==> config.mk <==
export PLATFORM = ihp-sg13g2
export DESIGN_NAME = mmio_button_io
export DESIGN_NICKNAME = d
export VERILOG_FILES = /design/src/rtl/mmio_button_io.sv
export SDC_FILE = /design/constraint.sdc
export NUM_CORES = 1
export LEC_CHECK = 0
export BUFFER_PORTS_ARGS = -buffer_cell sg13g2_buf_4
export CORE_UTILIZATION = 47
export CTS_BUF_LIST = sg13g2_buf_4 sg13g2_buf_8
export CTS_CLUSTER_DIAMETER = 80
export DETAILED_ROUTE_END_ITERATION = 6
export PLACE_DENSITY = 0.76
export SLEW_MARGIN = 20
export SYNTH_ARGS = -nofsm -noshare
export SYNTH_HDL_FRONTEND = slang
export SYNTH_SLANG_ARGS = --single-unit
==> constraint.sdc <==
create_clock -name clk -period 1.4 [get_ports clk]
set_input_delay 0.35 -clock clk [delete_from_list [all_inputs] [get_ports clk]]
set_output_delay 0.35 -clock clk [all_outputs]
set_load 0.03 [all_outputs]
==> src/rtl/mmio_button_io.sv <==
`default_nettype none
// ============================================================================
//  Module   : mmio_button_io
//  Purpose  : Memory-mapped LED/HEX/KEY/SW peripheral with key debouncing,
//             sticky press events (W1C) and a maskable interrupt.
//  Revision : 1.0
// ============================================================================
module mmio_button_io #(
    parameter int NUM_KEYS        = 4,
    parameter int NUM_SW          = 10,
    parameter int NUM_LEDS        = 10,
    parameter int HEX_DIGITS      = 6,
    parameter int DEBOUNCE_CYCLES = 4,
    parameter int KEY_ACTIVE_LOW  = 1
) (
    input  logic                    clk,
    input  logic                    reset,
    input  logic                    sel,
    input  logic [31:0]             addr,
    input  logic [31:0]             writedata,
    input  logic                    memwrite,
    output logic [31:0]             readdata,
    input  logic [NUM_KEYS-1:0]     key_raw,
    input  logic [NUM_SW-1:0]       sw_raw,
    output logic [NUM_LEDS-1:0]     leds,
    output logic [4*HEX_DIGITS-1:0] hex_digits,
    output logic                    irq
);

    localparam int c_HEX_W = 4 * HEX_DIGITS;
    localparam int c_CNT_W = $clog2(DEBOUNCE_CYCLES + 1);

    localparam logic [c_CNT_W-1:0]  c_CNT_MAX  = c_CNT_W'(DEBOUNCE_CYCLES - 1);
    localparam logic [c_CNT_W-1:0]  c_CNT_ONE  = c_CNT_W'(1);
    localparam logic [NUM_KEYS-1:0] c_KEY_IDLE = (KEY_ACTIVE_LOW != 0) ? '1 : '0;

    localparam logic [7:0] c_ADDR_LEDS   = 8'h04;
    localparam logic [7:0] c_ADDR_HEX    = 8'h08;
    localparam logic [7:0] c_ADDR_KEY    = 8'h10;
    localparam logic [7:0] c_ADDR_SW     = 8'h20;
    localparam logic [7:0] c_ADDR_EVENT  = 8'h40;
    localparam logic [7:0] c_ADDR_IRQ_EN = 8'h80;

    logic [NUM_KEYS-1:0] r_key_s1, r_key_s2;
    logic [NUM_SW-1:0]   r_sw_s1, r_sw_s2;
    logic [NUM_KEYS-1:0] r_stable;
    logic [c_CNT_W-1:0]  r_cnt [NUM_KEYS];
    logic [NUM_KEYS-1:0] r_event;
    logic [NUM_KEYS-1:0] r_irq_en;
    logic [NUM_LEDS-1:0] r_leds;
    logic [c_HEX_W-1:0]  r_hex;
    logic                r_irq;

    logic                w_wr;
    logic [NUM_KEYS-1:0] w_key_sync;
    logic [NUM_KEYS-1:0] w_accept;
    logic [NUM_KEYS-1:0] w_rise;
    logic [NUM_KEYS-1:0] w_clr;
    logic                w_unused;

    assign w_unused = ^addr[31:8];

    // XOR with the idle level normalises polarity so pressed reads as 1.
    always_comb begin
        w_wr       = sel & memwrite;
        w_key_sync = r_key_s2 ^ c_KEY_IDLE;
        w_accept   = '0;
        for (int i = 0; i < NUM_KEYS; i++) begin
            w_accept[i] = (w_key_sync[i] != r_stable[i]) && (r_cnt[i] == c_CNT_MAX);
        end
        w_rise = w_accept & w_key_sync;
        w_clr  = (w_wr && addr[7:0] == c_ADDR_EVENT) ? writedata[NUM_KEYS-1:0] : '0;
    end

    always_ff @(posedge clk) begin
        if (reset) begin
            r_key_s1 <= c_KEY_IDLE;
            r_key_s2 <= c_KEY_IDLE;
            r_sw_s1  <= '0;
            r_sw_s2  <= '0;
            r_stable <= '0;
            for (int i = 0; i < NUM_KEYS; i++) r_cnt[i] <= '0;
            r_event  <= '0;
            r_irq_en <= '0;
            r_leds   <= '0;
            r_hex    <= '0;
            r_irq    <= 1'b0;
        end else begin
            r_key_s1 <= key_raw;
            r_key_s2 <= r_key_s1;
            r_sw_s1  <= sw_raw;
            r_sw_s2  <= r_sw_s1;

            for (int i = 0; i < NUM_KEYS; i++) begin
                if (w_key_sync[i] == r_stable[i]) begin
                    r_cnt[i] <= '0;
                end else if (w_accept[i]) begin
                    r_stable[i] <= w_key_sync[i];
                    r_cnt[i]    <= '0;
                end else begin
                    r_cnt[i] <= r_cnt[i] + c_CNT_ONE;
                end
            end

            if (w_wr) begin
                case (addr[7:0])
                    c_ADDR_LEDS:   r_leds   <= writedata[NUM_LEDS-1:0];
                    c_ADDR_HEX:    r_hex    <= writedata[c_HEX_W-1:0];
                    c_ADDR_IRQ_EN: r_irq_en <= writedata[NUM_KEYS-1:0];
                    default: ;
                endcase
            end

            // A press landing in the same cycle as its clear must survive.
            r_event <= (r_event & ~w_clr) | w_rise;
            r_irq   <= |(r_event & r_irq_en);
        end
    end

    always_comb begin
        readdata = '0;
        if (sel) begin
            case (addr[7:0])
                c_ADDR_LEDS:   readdata = 32'(r_leds);
                c_ADDR_HEX:    readdata = 32'(r_hex);
                c_ADDR_KEY:    readdata = 32'(r_stable);
                c_ADDR_SW:     readdata = 32'(r_sw_s2);
                c_ADDR_EVENT:  readdata = 32'(r_event);
                c_ADDR_IRQ_EN: readdata = 32'(r_irq_en);
                default:       readdata = '0;
            endcase
        end
    end

    assign leds       = r_leds;
    assign hex_digits = r_hex;
    assign irq        = r_irq;

endmodule
`default_nettype wire

## Word level (Yosys, flattened, before mapping)

Memory sizes are Yosys's and may differ from the RTL's.
Index checks and enable logic that the tools add are counted.

| cells by class | value |
|---|---|
| add/subtract/negate cells | 4 |
| equality and inequality tests | 18 |
| mux-type cells | 61 |
| bitwise operators | 23 |
| reduce and logical (&&, ||, !) cells | 13 |

Operators by type and width:

| operator | count |
|---|---|
| 24-bit case mux with 6 select lines | 1 |
| 1-bit two-way mux | 46 |
| 3-bit two-way mux | 12 |
| 24-bit two-way mux | 1 |
| 2-bit AND reduction | 7 |
| 3-bit by 1-bit adder with 3-bit output (second input constant) | 4 |
| 4-bit AND | 3 |
| 3-bit by 2-bit equality test with 1-bit output (second input constant) | 4 |
| 1-bit OR | 12 |
| 8-bit by 3-bit equality test with 1-bit output (second input constant) | 1 |
| 8-bit by 4-bit equality test with 1-bit output (second input constant) | 1 |
| 8-bit by 5-bit equality test with 1-bit output (second input constant) | 1 |
| 8-bit by 6-bit equality test with 1-bit output (second input constant) | 1 |
| 8-bit by 7-bit equality test with 1-bit output (second input constant) | 1 |
| 8-bit equality test (second input constant) | 1 |
| 4-bit inverter | 2 |
| 1-bit logical AND | 5 |
| 1-bit equality test | 4 |
| 4-bit two-way mux | 1 |
| 1-bit inequality test | 4 |
| 1-bit inverter | 4 |
| 4-bit OR | 1 |
| 4-bit OR reduction | 1 |
| 1-bit AND | 1 |

| word-level totals | value |
|---|---|
| register bits after elaboration | 75 |
| RAM bits | 12 |
| input bits | 82 |
| logic and storage cells | 133 |
| memories kept | 1 |

Memory list:

| memory | depth | width | rd ports | clocked after memory_dff | wr ports | RTL line | source |
|---|---|---|---|---|---|---|---|
| r_cnt | 4 | 3 | 4 | 0 | 4 | 47 | `logic [c_CNT_W-1:0] r_cnt [NUM_KEYS];` |

## Longest topological paths before layout

Gate-level depths: netlist of run 1.

| depth | value |
|---|---|
| word-level depth | 9 |
| depth in mapped cells | 7 |
| mapped depth without buffers | 4 |

## Worst setup path before layout of run 1

No wires, ideal clock.

| path | value |
|---|---|
| path type | input -> output |
| start | input port addr[4] |
| end | output port readdata[0] |
| arrival | 1.260 ns |
| data required time | 1.050 ns |
| slack | -0.210 ns |
| stages | 5 |
| cells stage by stage | or4_1 -> buf_4 -> nor4_2 -> a221oi_1 -> a21oi_1 |

| on the way | value |
|---|---|
| longest elaborated chain between the ends | 3 |
| elaborated cells between the ends (all ways) | 8 |

Ends and longest elaborated chain:

| item | RTL line | source |
|---|---|---|
| from (decl) | 19 | `input logic [31:0] addr,` |
| 8-bit equality test (tied with other cells) | 123 | `case (addr[7:0])` |
| 24-bit case mux with 6 select lines * | 123 |  |
| 24-bit two-way mux * | 122 | `if (sel) begin` |
| to (decl) | 22 | `output logic [31:0] readdata,` |

Mark *: on every way between the ends. The rest lies on a longest branch, timed or not.

## Worst setup path in the final report of run 1

| path | value |
|---|---|
| start | input port addr[3] |
| end | output port readdata[4] |

The elaborated chain is that of the path after synthesis.

==> results.py, run 1 <==
metrics = {
    "power": {
        "p_sw_frac": 0.1482,
        "p_comb_frac": 0.048,
        "sequentialPowerShare": 0.659,
        "clockPowerShare": 0.293,
        "power_density_nw_per_um2": 472.5,
        "peakVddDrop_mv": 14.36,
        "switchingPower_uw": 761.8,
        "p_leak_nw": 349.1,
        "p_int_mw": 4.379,
    },
    "hold_path": {
        "hp-class": "input port to register",
        "whs_path_depth": 2,
        "min_from": "sw_raw[8]",
        "hold_end": "r_sw_s1[8]",
    },
    "floorplan": {
        "die_width_um": 161.0,
        "start_util": 0.4925,
        "num_rows": 32,
        "die_area_um2": 25920,
        "ios": 149,
        "die_y_um": 161.0,
        "fp.coreArea_um2": 15150,
        "taps": 0,
    },
    "timing": {
        "fin_crit_ps": 1661,
        "maxSlewViolCount": 0,
        "drv_fanout": 1,
        "fin_ws_ps": -260.8,
        "rsz0062_at_grt": "yes",
        "finalSetupViolCount": 24,
        "fin_skew_ps": 4.159,
        "hold_viol": 0,
        "tightestPinTransition_ps": 265.4,
        "slew_headroom": 0.8941,
        "fmax_mhz": 602.1,
        "min_period_over_period": 1.186,
    },
    "detailed_routing": {
        "firstDrtPassIters": 4,
        "viasPerCell": 5.195,
        "drc_errors": 0,
        "drt-total-wl_mm": 15.42,
        "ant_nets": 0,
        "wire_per_inst_um": 23.12,
        "first_iter_violations": 244,
        "vias": 3465,
    },
    "final_layout": {
        "fin_util": 0.7180,
        "synthToLayoutAreaGrowth_pct": 45.81,
        "drive_above_1_share": 0.3373,
        "multi_input_area_um2": 2963,
        "mostFrequentLayoutCell": "buf_4",
        "layout.nets": 742,
        "fillCellCount": 708,
        "final_cell_mix": "89 x buf_4, 87 x dfrbpq_1, 87 x tiehi",
        "regArea_um2": 4262,
        "antenna_cells": 0,
    },
    "clock_network": {
        "cts_buffer_depth": 2,
        "cts_tree": "built",
        "cts.sinks": 87,
        "cts_made_buffers": 17,
        "clock-root-buffer": "buf_4",
        "clk_latency_ps": 330,
        "clk_pin_slew_ps": 30,
        "h-tree-depth": 4,
    },
    "synthesis": {
        "syn-instance-count": 413,
        "seq_area_frac_synth": 0.5711,
        "synthesis.area_um2": 7463,
        "syn_area_per_cell_um2": 18.07,
        "yosysWarnings": 1,
        "ys_types": 34,
        "synth.ff_latch_count": 87,
    },
    "placed_design": {
        "hpwlAfterDp_mm": 12.63,
        "place_ws_ps": -277.4,
        "portBuffers": 108,
        "place.gp.congestion": 0.4959,
    },
    "grt": {
        "grt_max_degree": 17,
        "grt-ovfl-total": 0,
        "grt_usage": 0.08250,
        "grt_first_pass_wirelength_mm": 23.99,
        "antenna_found_initial": 0,
        "grt_pass1_vias": 3565,
    },
    "critical_path": {
        "crit_path_end_kind": "primary output",
        "rr_endpoint": "r_event[1]",
        "cp_max_fo": 6,
        "ff2ff_setup_slack_ps": 660,
        "arrival_ps": 1310,
        "max_stage_delay_ps": 240,
        "path_class": "input port to primary output",
        "cp.required_ps": 1050,
        "cp-start-kind": "input port",
        "path_cells": "buf_4, or4_1, buf_4, nor3_2, buf_2, a22oi_1, a21oi_2, buf_8",
        "reg2reg_from": "r_cnt[1][0]",
        "r2r_cells": 3,
        "slowest_stage": "or4_1",
        "cp-startpoint": "addr[3]",
        "crit_top_cell": "buf_4",
    },
    "run_status": {
        "violations": "max-fanout violations, negative setup slack",
        "status": "complete, but fails checks",
    },
    "run": {
        "max_cap_viol_count": 0,
    },
}
-- flip-flops by register name (all words and copies together) (netlist names), 10 cells and up --
signal,flops
r_sw_s2,10
r_cnt,12
r_sw_s1,10
hex_digits,24
leds,10
-- kinds of logic (layout without fill, tap and decap cells) --
group	Yosys count	count (layout)	synth area share
simple gates	187	187	0.2356
xor+xnor	8	8	0.01556
other cells	2	95	0.001945
flops	87	87	0.5711
buf+inv	44	205	0.04766
compound gates	81	81	0.1184
mux	4	4	0.009726
-- worst max-delay path: cells and delay by family --
kind,cells,cell delay [ps]
buffers and inverters,4,410
AO/OA/AOI/OAI,2,230
AND/OR/NAND/NOR,2,330
-- what timing repair did --
action | in CTS | in global routing
endpoints found under the setup margin | 24 | 24
hold buffers | 0 | 0
resized for setup | 32 | 7
setup buffers | 2 | 2
pin swaps | 20 | 5
endpoints found under the hold margin | 0 | 0
-- cell usage after synthesis --
cell type,number,share of area
and2_1,16,0.019
nand3b_1,6,0.010
and3_1,1,0.0017
nor2_1,7,0.0068
xnor2_1,4,0.0078
nor2b_1,21,0.026
tiehi,1,0.00097
dfrbpq_1,87,0.57
buf_4,1,0.0019
nor3_2,2,0.0044
or2_1,9,0.011
nor4_2,3,0.0088
o21ai_1,14,0.017
a21oi_1,33,0.040
or3_1,4,0.0068
nor3_1,12,0.015
nand2b_1,2,0.0024
or2_2,1,0.0015
nand4_1,1,0.0015
nand2b_2,1,0.0019
a221oi_1,4,0.0078
buf_8,3,0.0095
nor4_1,5,0.0073
xor2_1,4,0.0078
nand2_2,20,0.029
nand2_1,67,0.065
or4_1,9,0.018
a21oi_2,20,0.039
buf_1,23,0.022
tielo,1,0.00097
a22oi_1,10,0.015
inv_1,14,0.010
buf_2,3,0.0036
mux2_1,4,0.0097
-- layer usage --
| layer | routed length (um) | GRT usage | vias up |
|---|---|---|---|
| Metal1 | - | - | 1862 |
| Metal5 | 0 | 0 | - |
| Metal3 | 6376 | 0.1209 | 74 |
| Metal4 | 433 | 0 | 0 |
| Metal2 | 8609 | 0.2210 | 1529 |
-- final cells by class --
type / count / share of cell area
Clock buffer: 17 / 0.03602
Clock inverter: 9 / 0.004502
Inverter: 14 / 0.007003
Multi-Input combinational cell: 280 / 0.2723
Sequential cell: 87 / 0.3917
Tie cell: 95 / 0.06336
Timing Repair Buffer: 165 / 0.2251
-- how the worst max path moves through the flow --
stage | endpoint | cells past startpoint
final | readdata[4] | 8
after global routing | readdata[4] | 8
after CTS | readdata[4] | 8
after detailed placement | readdata[4] | 8
after global placement | readdata[4] | 8
after floorplan | readdata[0] | 5
-- stage by stage --
stage / area, um2 / total power [mW] / std cells / hold WS (ps) / TNS, ps
floorplan: 8217 / 3.531 / 506 / 246.4 / -2432
global placement: 10050 / 3.645 / 637 / 250.1 / -5659
detailed placement: 10050 / 3.651 / 637 / 249.8 / -6287
CTS: 10810 / 5.175 / 665 / 149.1 / -4303
global route: 10880 / 5.297 / 667 / 133.7 / -5316
finish: 10880 / 5.142 / 667 / 168.9 / -4255
-- power groups by stage --
| stage | clock [mW] | combinational [mW] | sequential (mW) |
|---|---|---|---|
| finish | 1.51 | 0.247 | 3.39 |
| CTS | 1.55 | 0.235 | 3.39 |
| floorplan | 0 | 0.110 | 3.42 |
| detailed placement | 0 | 0.226 | 3.42 |
| global route | 1.64 | 0.272 | 3.39 |
| global placement | 0 | 0.222 | 3.42 |
(Power assumes the default switching activity.)
==> run 2: changes to the inputs <==
--- a/config.mk
+++ b/config.mk
@@ -5,7 +5,9 @@
 export SDC_FILE = /design/constraint.sdc
 export NUM_CORES = 1
 export LEC_CHECK = 0
+export ABC_AREA = 1
 export BUFFER_PORTS_ARGS = -buffer_cell sg13g2_buf_4
+export CORE_MARGIN = 20
 export CORE_UTILIZATION = 47
 export CTS_BUF_LIST = sg13g2_buf_4 sg13g2_buf_8
 export CTS_CLUSTER_DIAMETER = 80
==> run 2 against run 1 <==
  * The flow still finishes with violations (max-fanout violations, negative setup slack)
  * Critical endpoint is now readdata[3]
  * Non-clock buffer count is 7 higher
  * Largest power group unchanged
  * Die area grew 4.5%
  * Register-to-register slack worse by 40 ps
  * Core utilization is 1.3 points lower
==> results.py, run 2 <==
metrics = {
    "timing": {
        "fmax_mhz": 612.6,
        "fin_skew_ps": 3.387,
        "fin_crit_ps": 1632,
        "drv_fanout": 1,
        "min_period_over_period": 1.166,
        "tightestPinTransition_ps": 189.6,
        "finalSetupViolCount": 24,
        "setup_tns_ps": -4629,
        "timing.hold.ws_ps": 155.4,
        "rsz0062_at_grt": "yes",
        "slew_headroom": 0.9244,
        "fin_ws_ps": -232.3,
        "hold_viol": 0,
        "maxSlewViolCount": 0,
    },
    "grt": {
        "antenna_found_initial": 0,
        "grt_max_degree": 17,
        "grt_pass1_vias": 3576,
        "grt_usage": 0.07744,
        "grt_first_pass_wirelength_mm": 23.29,
        "grt-ovfl-total": 0,
    },
    "clock_network": {
        "cts.sinks": 87,
        "cts_tree": "built",
        "clk_pin_slew_ps": 30,
        "h-tree-depth": 4,
        "cts_made_buffers": 17,
        "clock-root-buffer": "buf_4",
        "clk_latency_ps": 330,
        "cts_buffer_depth": 2,
    },
    "synthesis": {
        "syn-instance-count": 444,
        "yosysTopAreaCell": "dfrbpq_1",
        "ys_types": 27,
        "synth_ff_type": "dfrbpq_1",
        "synth_common_cells": "87 x dfrbpq_1, 61 x inv_1, 56 x a21oi_1",
        "syn_area_per_cell_um2": 16.43,
        "synth_top_area_frac": 0.5843,
        "seq_area_frac_synth": 0.5843,
        "synthesis.area_um2": 7294,
        "ys_top_cells_by_area": "dfrbpq_1 58%, a21oi_1 7.0%, nor2b_1 6.0%",
        "yosysMostFrequentCell": "dfrbpq_1",
        "yosysWarnings": 1,
        "synth.ff_latch_count": 87,
    },
    "floorplan": {
        "ios": 149,
        "taps": 0,
        "die_y_um": 164.6,
        "num_rows": 32,
        "start_util": 0.4850,
        "die_area_um2": 27080,
        "die_width_um": 164.6,
        "fp.coreArea_um2": 15040,
    },
    "placed_design": {
        "place.gp.congestion": 0.5184,
        "place_ws_ps": -220.0,
        "hpwlAfterDp_mm": 12.39,
        "portBuffers": 108,
        "placed_cells": 676,
    },
    "detailed_routing": {
        "drc_errors": 0,
        "drt-total-wl_mm": 15.30,
        "viasPerCell": 4.948,
        "wire_per_inst_um": 21.54,
        "firstDrtPassIters": 4,
        "ant_nets": 0,
        "first_iter_violations": 224,
        "vias": 3513,
    },
    "final_layout": {
        "layout.nets": 785,
        "antenna_cells": 0,
        "mostFrequentLayoutCell": "buf_4",
        "fin_util": 0.7052,
        "fillCellCount": 693,
        "fin_cells": 710,
        "drive_above_1_share": 0.2563,
        "final_cell_mix": "104 x buf_4, 87 x dfrbpq_1, 87 x tiehi",
        "regArea_um2": 4262,
        "multi_input_area_um2": 2566,
        "synthToLayoutAreaGrowth_pct": 45.40,
        "largest_register_ff_count": 24,
    },
    "run_status": {
        "status": "complete, but fails checks",
        "violations": "max-fanout violations, negative setup slack",
    },
    "critical_path": {
        "cp-start-kind": "input port",
        "path_class": "input port to primary output",
        "rr_endpoint": "r_cnt[1][1]",
        "crit_path_end_kind": "primary output",
        "cp-startpoint": "addr[6]",
        "cp_max_fo": 6,
        "r2r_cells": 4,
        "arrival_ps": 1280,
        "cp.required_ps": 1050,
        "reg2reg_from": "r_stable[1]",
        "ff2ff_setup_slack_ps": 620,
    },
    "power": {
        "p_leak_nw": 359.2,
        "clockPowerShare": 0.292,
        "p_sw_frac": 0.1468,
        "p_int_mw": 4.387,
        "sequentialPowerShare": 0.659,
        "switchingPower_uw": 754.9,
        "power_density_nw_per_um2": 484.9,
        "p_comb_frac": 0.049,
        "peakVddDrop_mv": 7.897,
    },
    "hold_path": {
        "hold_end": "r_sw_s1[3]",
        "whs_path_depth": 2,
        "hp-class": "input port to register",
        "min_from": "reset",
    },
    "run": {
        "max_cap_viol_count": 0,
    },
}
[run 2: changes by cell type in the layout (fill, tap and decap cells not counted), sizes merged, moves of 7 or more]
| cell | change |
|---|---|
| buf | +7 |
| inv | +47 |
| nand2b | +7 |
| nand3 | +22 |
| nor2 | +9 |
| nand2 | -42 |
| o21ai | +26 |
| nor2b | +28 |
| or4 | -9 |
| and2 | -16 |
| or2 | -10 |
[run 2: area by class of cell]
class | count | area share
flip-flops and latches | 87 | 0.4019
multi-input cells | 269 | 0.2419
repair buffers | 172 | 0.2181
tie cells | 95 | 0.06501
clock buffers | 17 | 0.03695
inverters | 61 | 0.03148
clock inverters | 9 | 0.004619
[run 2: metal layers]
| metal | track usage | wire (um) | up-vias |
|---|---|---|---|
| Metal5 | 0 | 0 | - |
| Metal2 | 0.2010 | 8028 | 1490 |
| Metal3 | 0.1176 | 6563 | 93 |
| Metal1 | - | - | 1930 |
| Metal4 | 0.0008496 | 703 | 0 |
[run 2: power groups by stage]
stage,Clock [mW],Combinational (mW),Sequential (mW)
after floorplan,0,0.121,3.42
after global placement,0,0.235,3.42
after detailed placement,0,0.240,3.42
after CTS,1.54,0.246,3.39
after global routing,1.64,0.281,3.39
final,1.50,0.254,3.39
[run 2: how the worst max path moves through the flow]
stage / cells after the start / endpoint
final: 10 / readdata[3]
after global placement: 10 / readdata[2]
after CTS: 11 / readdata[9]
after global routing: 10 / readdata[3]
after detailed placement: 10 / readdata[1]
after floorplan: 6 / readdata[13]
[run 2: worst max-delay path: stages]
cell and delay, ps:
buf_4 60, nor2_2 100, nand2_2 110, nor2_2 180
nand2_1 100, nand2_1 70, nor2_1 40, nor2b_1 80
nor2b_2 70, buf_4 120
[run 2: repair_timing]
action / in CTS / in global routing
hold buffers: 0 / 0
setup buffers: 5 / 3
pin swaps: 10 / 14
setup endpoints to repair: 24 / 24
gates resized for setup: 10 / 20
[run 2: cells by family after synthesis]
kind of cell / count (synthesis) / synth area share
AOI/OAI and AO/OA: 105 / 0.1343
xor gates and xnor gates: 4 / 0.007960
buffers and inverters: 86 / 0.07587
DFF: 87 / 0.5843
and+or+nand+nor: 160 / 0.1955
other: 2 / 0.001990
[run 2: stage by stage]
stage          power (mW)  area (um2)
2_1_floorplan       3.543        7998
3_3_place_gp        3.657        9896
3_5_place_dp        3.663        9896
4_1_cts             5.177       10460
5_1_grt             5.305       10610
6_report            5.142       10610
==> run 3: changes to the inputs <==
--- a/config.mk
+++ b/config.mk
@@ -8,11 +8,11 @@
 export ABC_AREA = 1
 export BUFFER_PORTS_ARGS = -buffer_cell sg13g2_buf_4
 export CORE_MARGIN = 20
-export CORE_UTILIZATION = 47
+export CORE_UTILIZATION = 56
 export CTS_BUF_LIST = sg13g2_buf_4 sg13g2_buf_8
 export CTS_CLUSTER_DIAMETER = 80
 export DETAILED_ROUTE_END_ITERATION = 6
-export PLACE_DENSITY = 0.76
+export PLACE_DENSITY = 0.86
 export SLEW_MARGIN = 20
 export SYNTH_ARGS = -nofsm -noshare
 export SYNTH_HDL_FRONTEND = slang
==> constraint.sdc (replaced) <==
create_clock -name clk -period 1.9 [get_ports clk]
set_input_delay 0.475 -clock clk [delete_from_list [all_inputs] [get_ports clk]]
set_output_delay 0.475 -clock clk [all_outputs]
set_load 0.03 [all_outputs]
==> run 3 against run 2 <==
  * Critical path depth rose by 1
  * Largest cell class unchanged
  * The flow still finishes with violations (max-fanout violations, negative setup slack)
  * Final cell count fell by 2.8%
  * Die area fell by 12%
  * Core utilization rose by 12 points
  * Combinational power fell by 31%
  * Clock skew fell by 0.60 ps
  * Count of clock-buffer cells in the layout did not move
  * Critical endpoint is now readdata[4]
  * First-iteration DRC count fell by 16%
  * Sequential share of layout area rose by 1.1 points
==> results.py, run 3 (synthesized netlist as in run 2, its figures left out) <==
metrics = {
    "timing": {
        "fin_crit_ps": 1964,
        "min_period_over_period": 1.034,
        "fmax_mhz": 509.1,
        "fin_skew_ps": 2.785,
        "maxSlewViolCount": 0,
        "rsz0062_at_grt": "yes",
        "setup_tns_ps": -219.4,
        "tightestPinTransition_ps": 390.8,
        "slew_headroom": 0.8441,
        "hold_viol": 0,
        "drv_fanout": 1,
        "fin_ws_ps": -64.25,
        "finalSetupViolCount": 9,
    },
    "run_status": {
        "status": "complete, but fails checks",
        "violations": "max-fanout violations, negative setup slack",
    },
    "detailed_routing": {
        "drt-total-wl_mm": 16.11,
        "vias": 3624,
        "ant_nets": 0,
        "firstDrtPassIters": 5,
        "viasPerCell": 5.252,
        "first_iter_violations": 189,
        "wire_per_inst_um": 23.35,
        "drc_errors": 0,
    },
    "critical_path": {
        "reg2reg_from": "r_cnt[3][0]",
        "cp-start-kind": "input port",
        "r2r_cells": 4,
        "cp_max_fo": 7,
        "arrival_ps": 1490,
        "cpLargestDelayFamily": "buffers and inverters",
        "crit_path_end_kind": "primary output",
        "rr_endpoint": "r_stable[3]",
        "ff2ff_setup_slack_ps": 1100,
        "cp_num_buf_inv": 5,
        "max_stage_delay_ps": 140,
        "cp.required_ps": 1420,
        "slowest_stage": "buf_4",
        "path_cells": "buf_8, nor2_2, nand3_1, buf_4, buf_1, nor3_2, buf_1, nand2_2, a21oi_1, nand2b_1, buf_4",
        "path_class": "input port to primary output",
    },
    "hold_path": {
        "hold_end": "r_sw_s2[0]",
        "whs_path_depth": 1,
        "min_from": "r_sw_s1[0]",
        "hp-class": "register to register",
    },
    "power": {
        "p_int_mw": 3.220,
        "peakVddDrop_mv": 8.835,
        "p_sw_frac": 0.1488,
        "clockPowerShare": 0.294,
        "switchingPower_uw": 562.9,
        "power_density_nw_per_um2": 366.4,
        "p_comb_frac": 0.046,
        "sequentialPowerShare": 0.660,
        "p_leak_nw": 222.6,
    },
    "grt": {
        "grt_first_pass_wirelength_mm": 24.47,
        "grt_usage": 0.09182,
        "grt_max_degree": 17,
        "grt_pass1_vias": 3636,
        "antenna_found_initial": 0,
        "grt-ovfl-total": 0,
    },
    "floorplan": {
        "ios": 149,
        "start_util": 0.5849,
        "die_y_um": 154.1,
        "taps": 0,
        "die_width_um": 154.1,
        "fp.coreArea_um2": 12470,
        "num_rows": 29,
        "die_area_um2": 23750,
    },
    "clock_network": {
        "clk_pin_slew_ps": 30,
        "cts_made_buffers": 17,
        "cts_buffer_depth": 2,
        "clk_latency_ps": 330,
        "h-tree-depth": 4,
        "cts.hold.buffers_added": 0,
        "clock-root-buffer": "buf_4",
        "cts_tree": "built",
        "cts.sinks": 87,
    },
    "placed_design": {
        "portBuffers": 108,
        "hpwlAfterDp_mm": 12.66,
        "place.gp.congestion": 0.5475,
        "post_dp_cell_area_um2": 9624,
    },
    "run": {
        "max_cap_viol_count": 0,
    },
    "final_layout": {
        "antenna_cells": 0,
        "fin_util": 0.8280,
        "drive_above_1_share": 0.2406,
        "design_area_um2": 10330,
        "layout.nets": 765,
        "largest_register_ff_count": 24,
        "final_cell_mix": "103 x buf_4, 87 x dfrbpq_1, 87 x tiehi",
        "synthToLayoutAreaGrowth_pct": 41.57,
        "mostFrequentLayoutCell": "buf_4",
    },
}
## run 3: cell types whose count changed in the layout (fill, tap and decap cells not counted), moves of 2 or more
cell     previous run  this run
buf_1              42        31
buf_2              10         6
buf_8              32        29
nor2b_1            42        45
nor2b_2             7         4
nand2_1            34        36
nand2_2            11         9
## run 3: worst max path at each step
stage | start | slack, ps | cells after the start | end
2_1_floorplan | addr[4] | 130 | 9 | readdata[0]
3_3_place_gp | addr[0] | 10 | 10 | readdata[1]
3_5_place_dp | addr[0] | -30 | 9 | readdata[6]
4_1_cts | addr[0] | -10 | 10 | readdata[2]
5_1_grt | addr[0] | -140 | 11 | readdata[4]
6_report | addr[0] | -60 | 11 | readdata[4]
## run 3: routing by layer
layer   part of all wire  global-route usage  up-vias  wire length (um)
Metal3              0.37              0.1215      144              5906
Metal4             0.073            0.003485        0              1174
Metal5                 0                   0        -                 0
Metal2              0.56              0.2602     1586              9032
Metal1                 -                   -     1894                 -
## run 3: worst reg2reg max path, stage by stage, from the launching register on
cell and delay (ps):
dfrbpq_1 190, inv_1 70, nor3_1 150, nand3b_1 160
a21oi_1 110
## run 3: area by class of cell
cell class / instances / area, um2
multi-input combinational: 269 / 2535
clock buffer: 17 / 391.9
timing repair buffer: 152 / 2067
inverter: 61 / 332.0
sequential: 87 / 4262
fill: 441 / 2145
clock inverter: 9 / 48.99
tie: 95 / 689.5
## run 3: metrics by stage
stage,worst slack [ps],power [mW],hold WS [ps],std cells
after floorplan,134.3,2.609,237.1,537
after global placement,13.58,2.681,247.5,655
after detailed placement,-29.39,2.686,248.8,655
after CTS,-12.94,3.792,264.4,683
after global routing,-142.0,3.889,263.0,690
final,-64.25,3.784,262.1,690
## run 3: repair_timing
action                                 4_1_cts  5_1_grt
endpoints found under the hold margin        0        0
setup buffers                                2        7
pin swaps                                    1        3
resized for setup                            6       23
setup endpoints to repair                    8       21
## run 3: power by group through the flow
| stage | logic [mW] | registers, mW | clock network [mW] |
|---|---|---|---|
| after CTS | 0.166 | 2.50 | 1.13 |
| after global routing | 0.192 | 2.50 | 1.20 |
| final | 0.174 | 2.50 | 1.11 |
| after global placement | 0.160 | 2.52 | 0 |
| after floorplan | 0.0874 | 2.52 | 0 |
| after detailed placement | 0.164 | 2.52 | 0 |
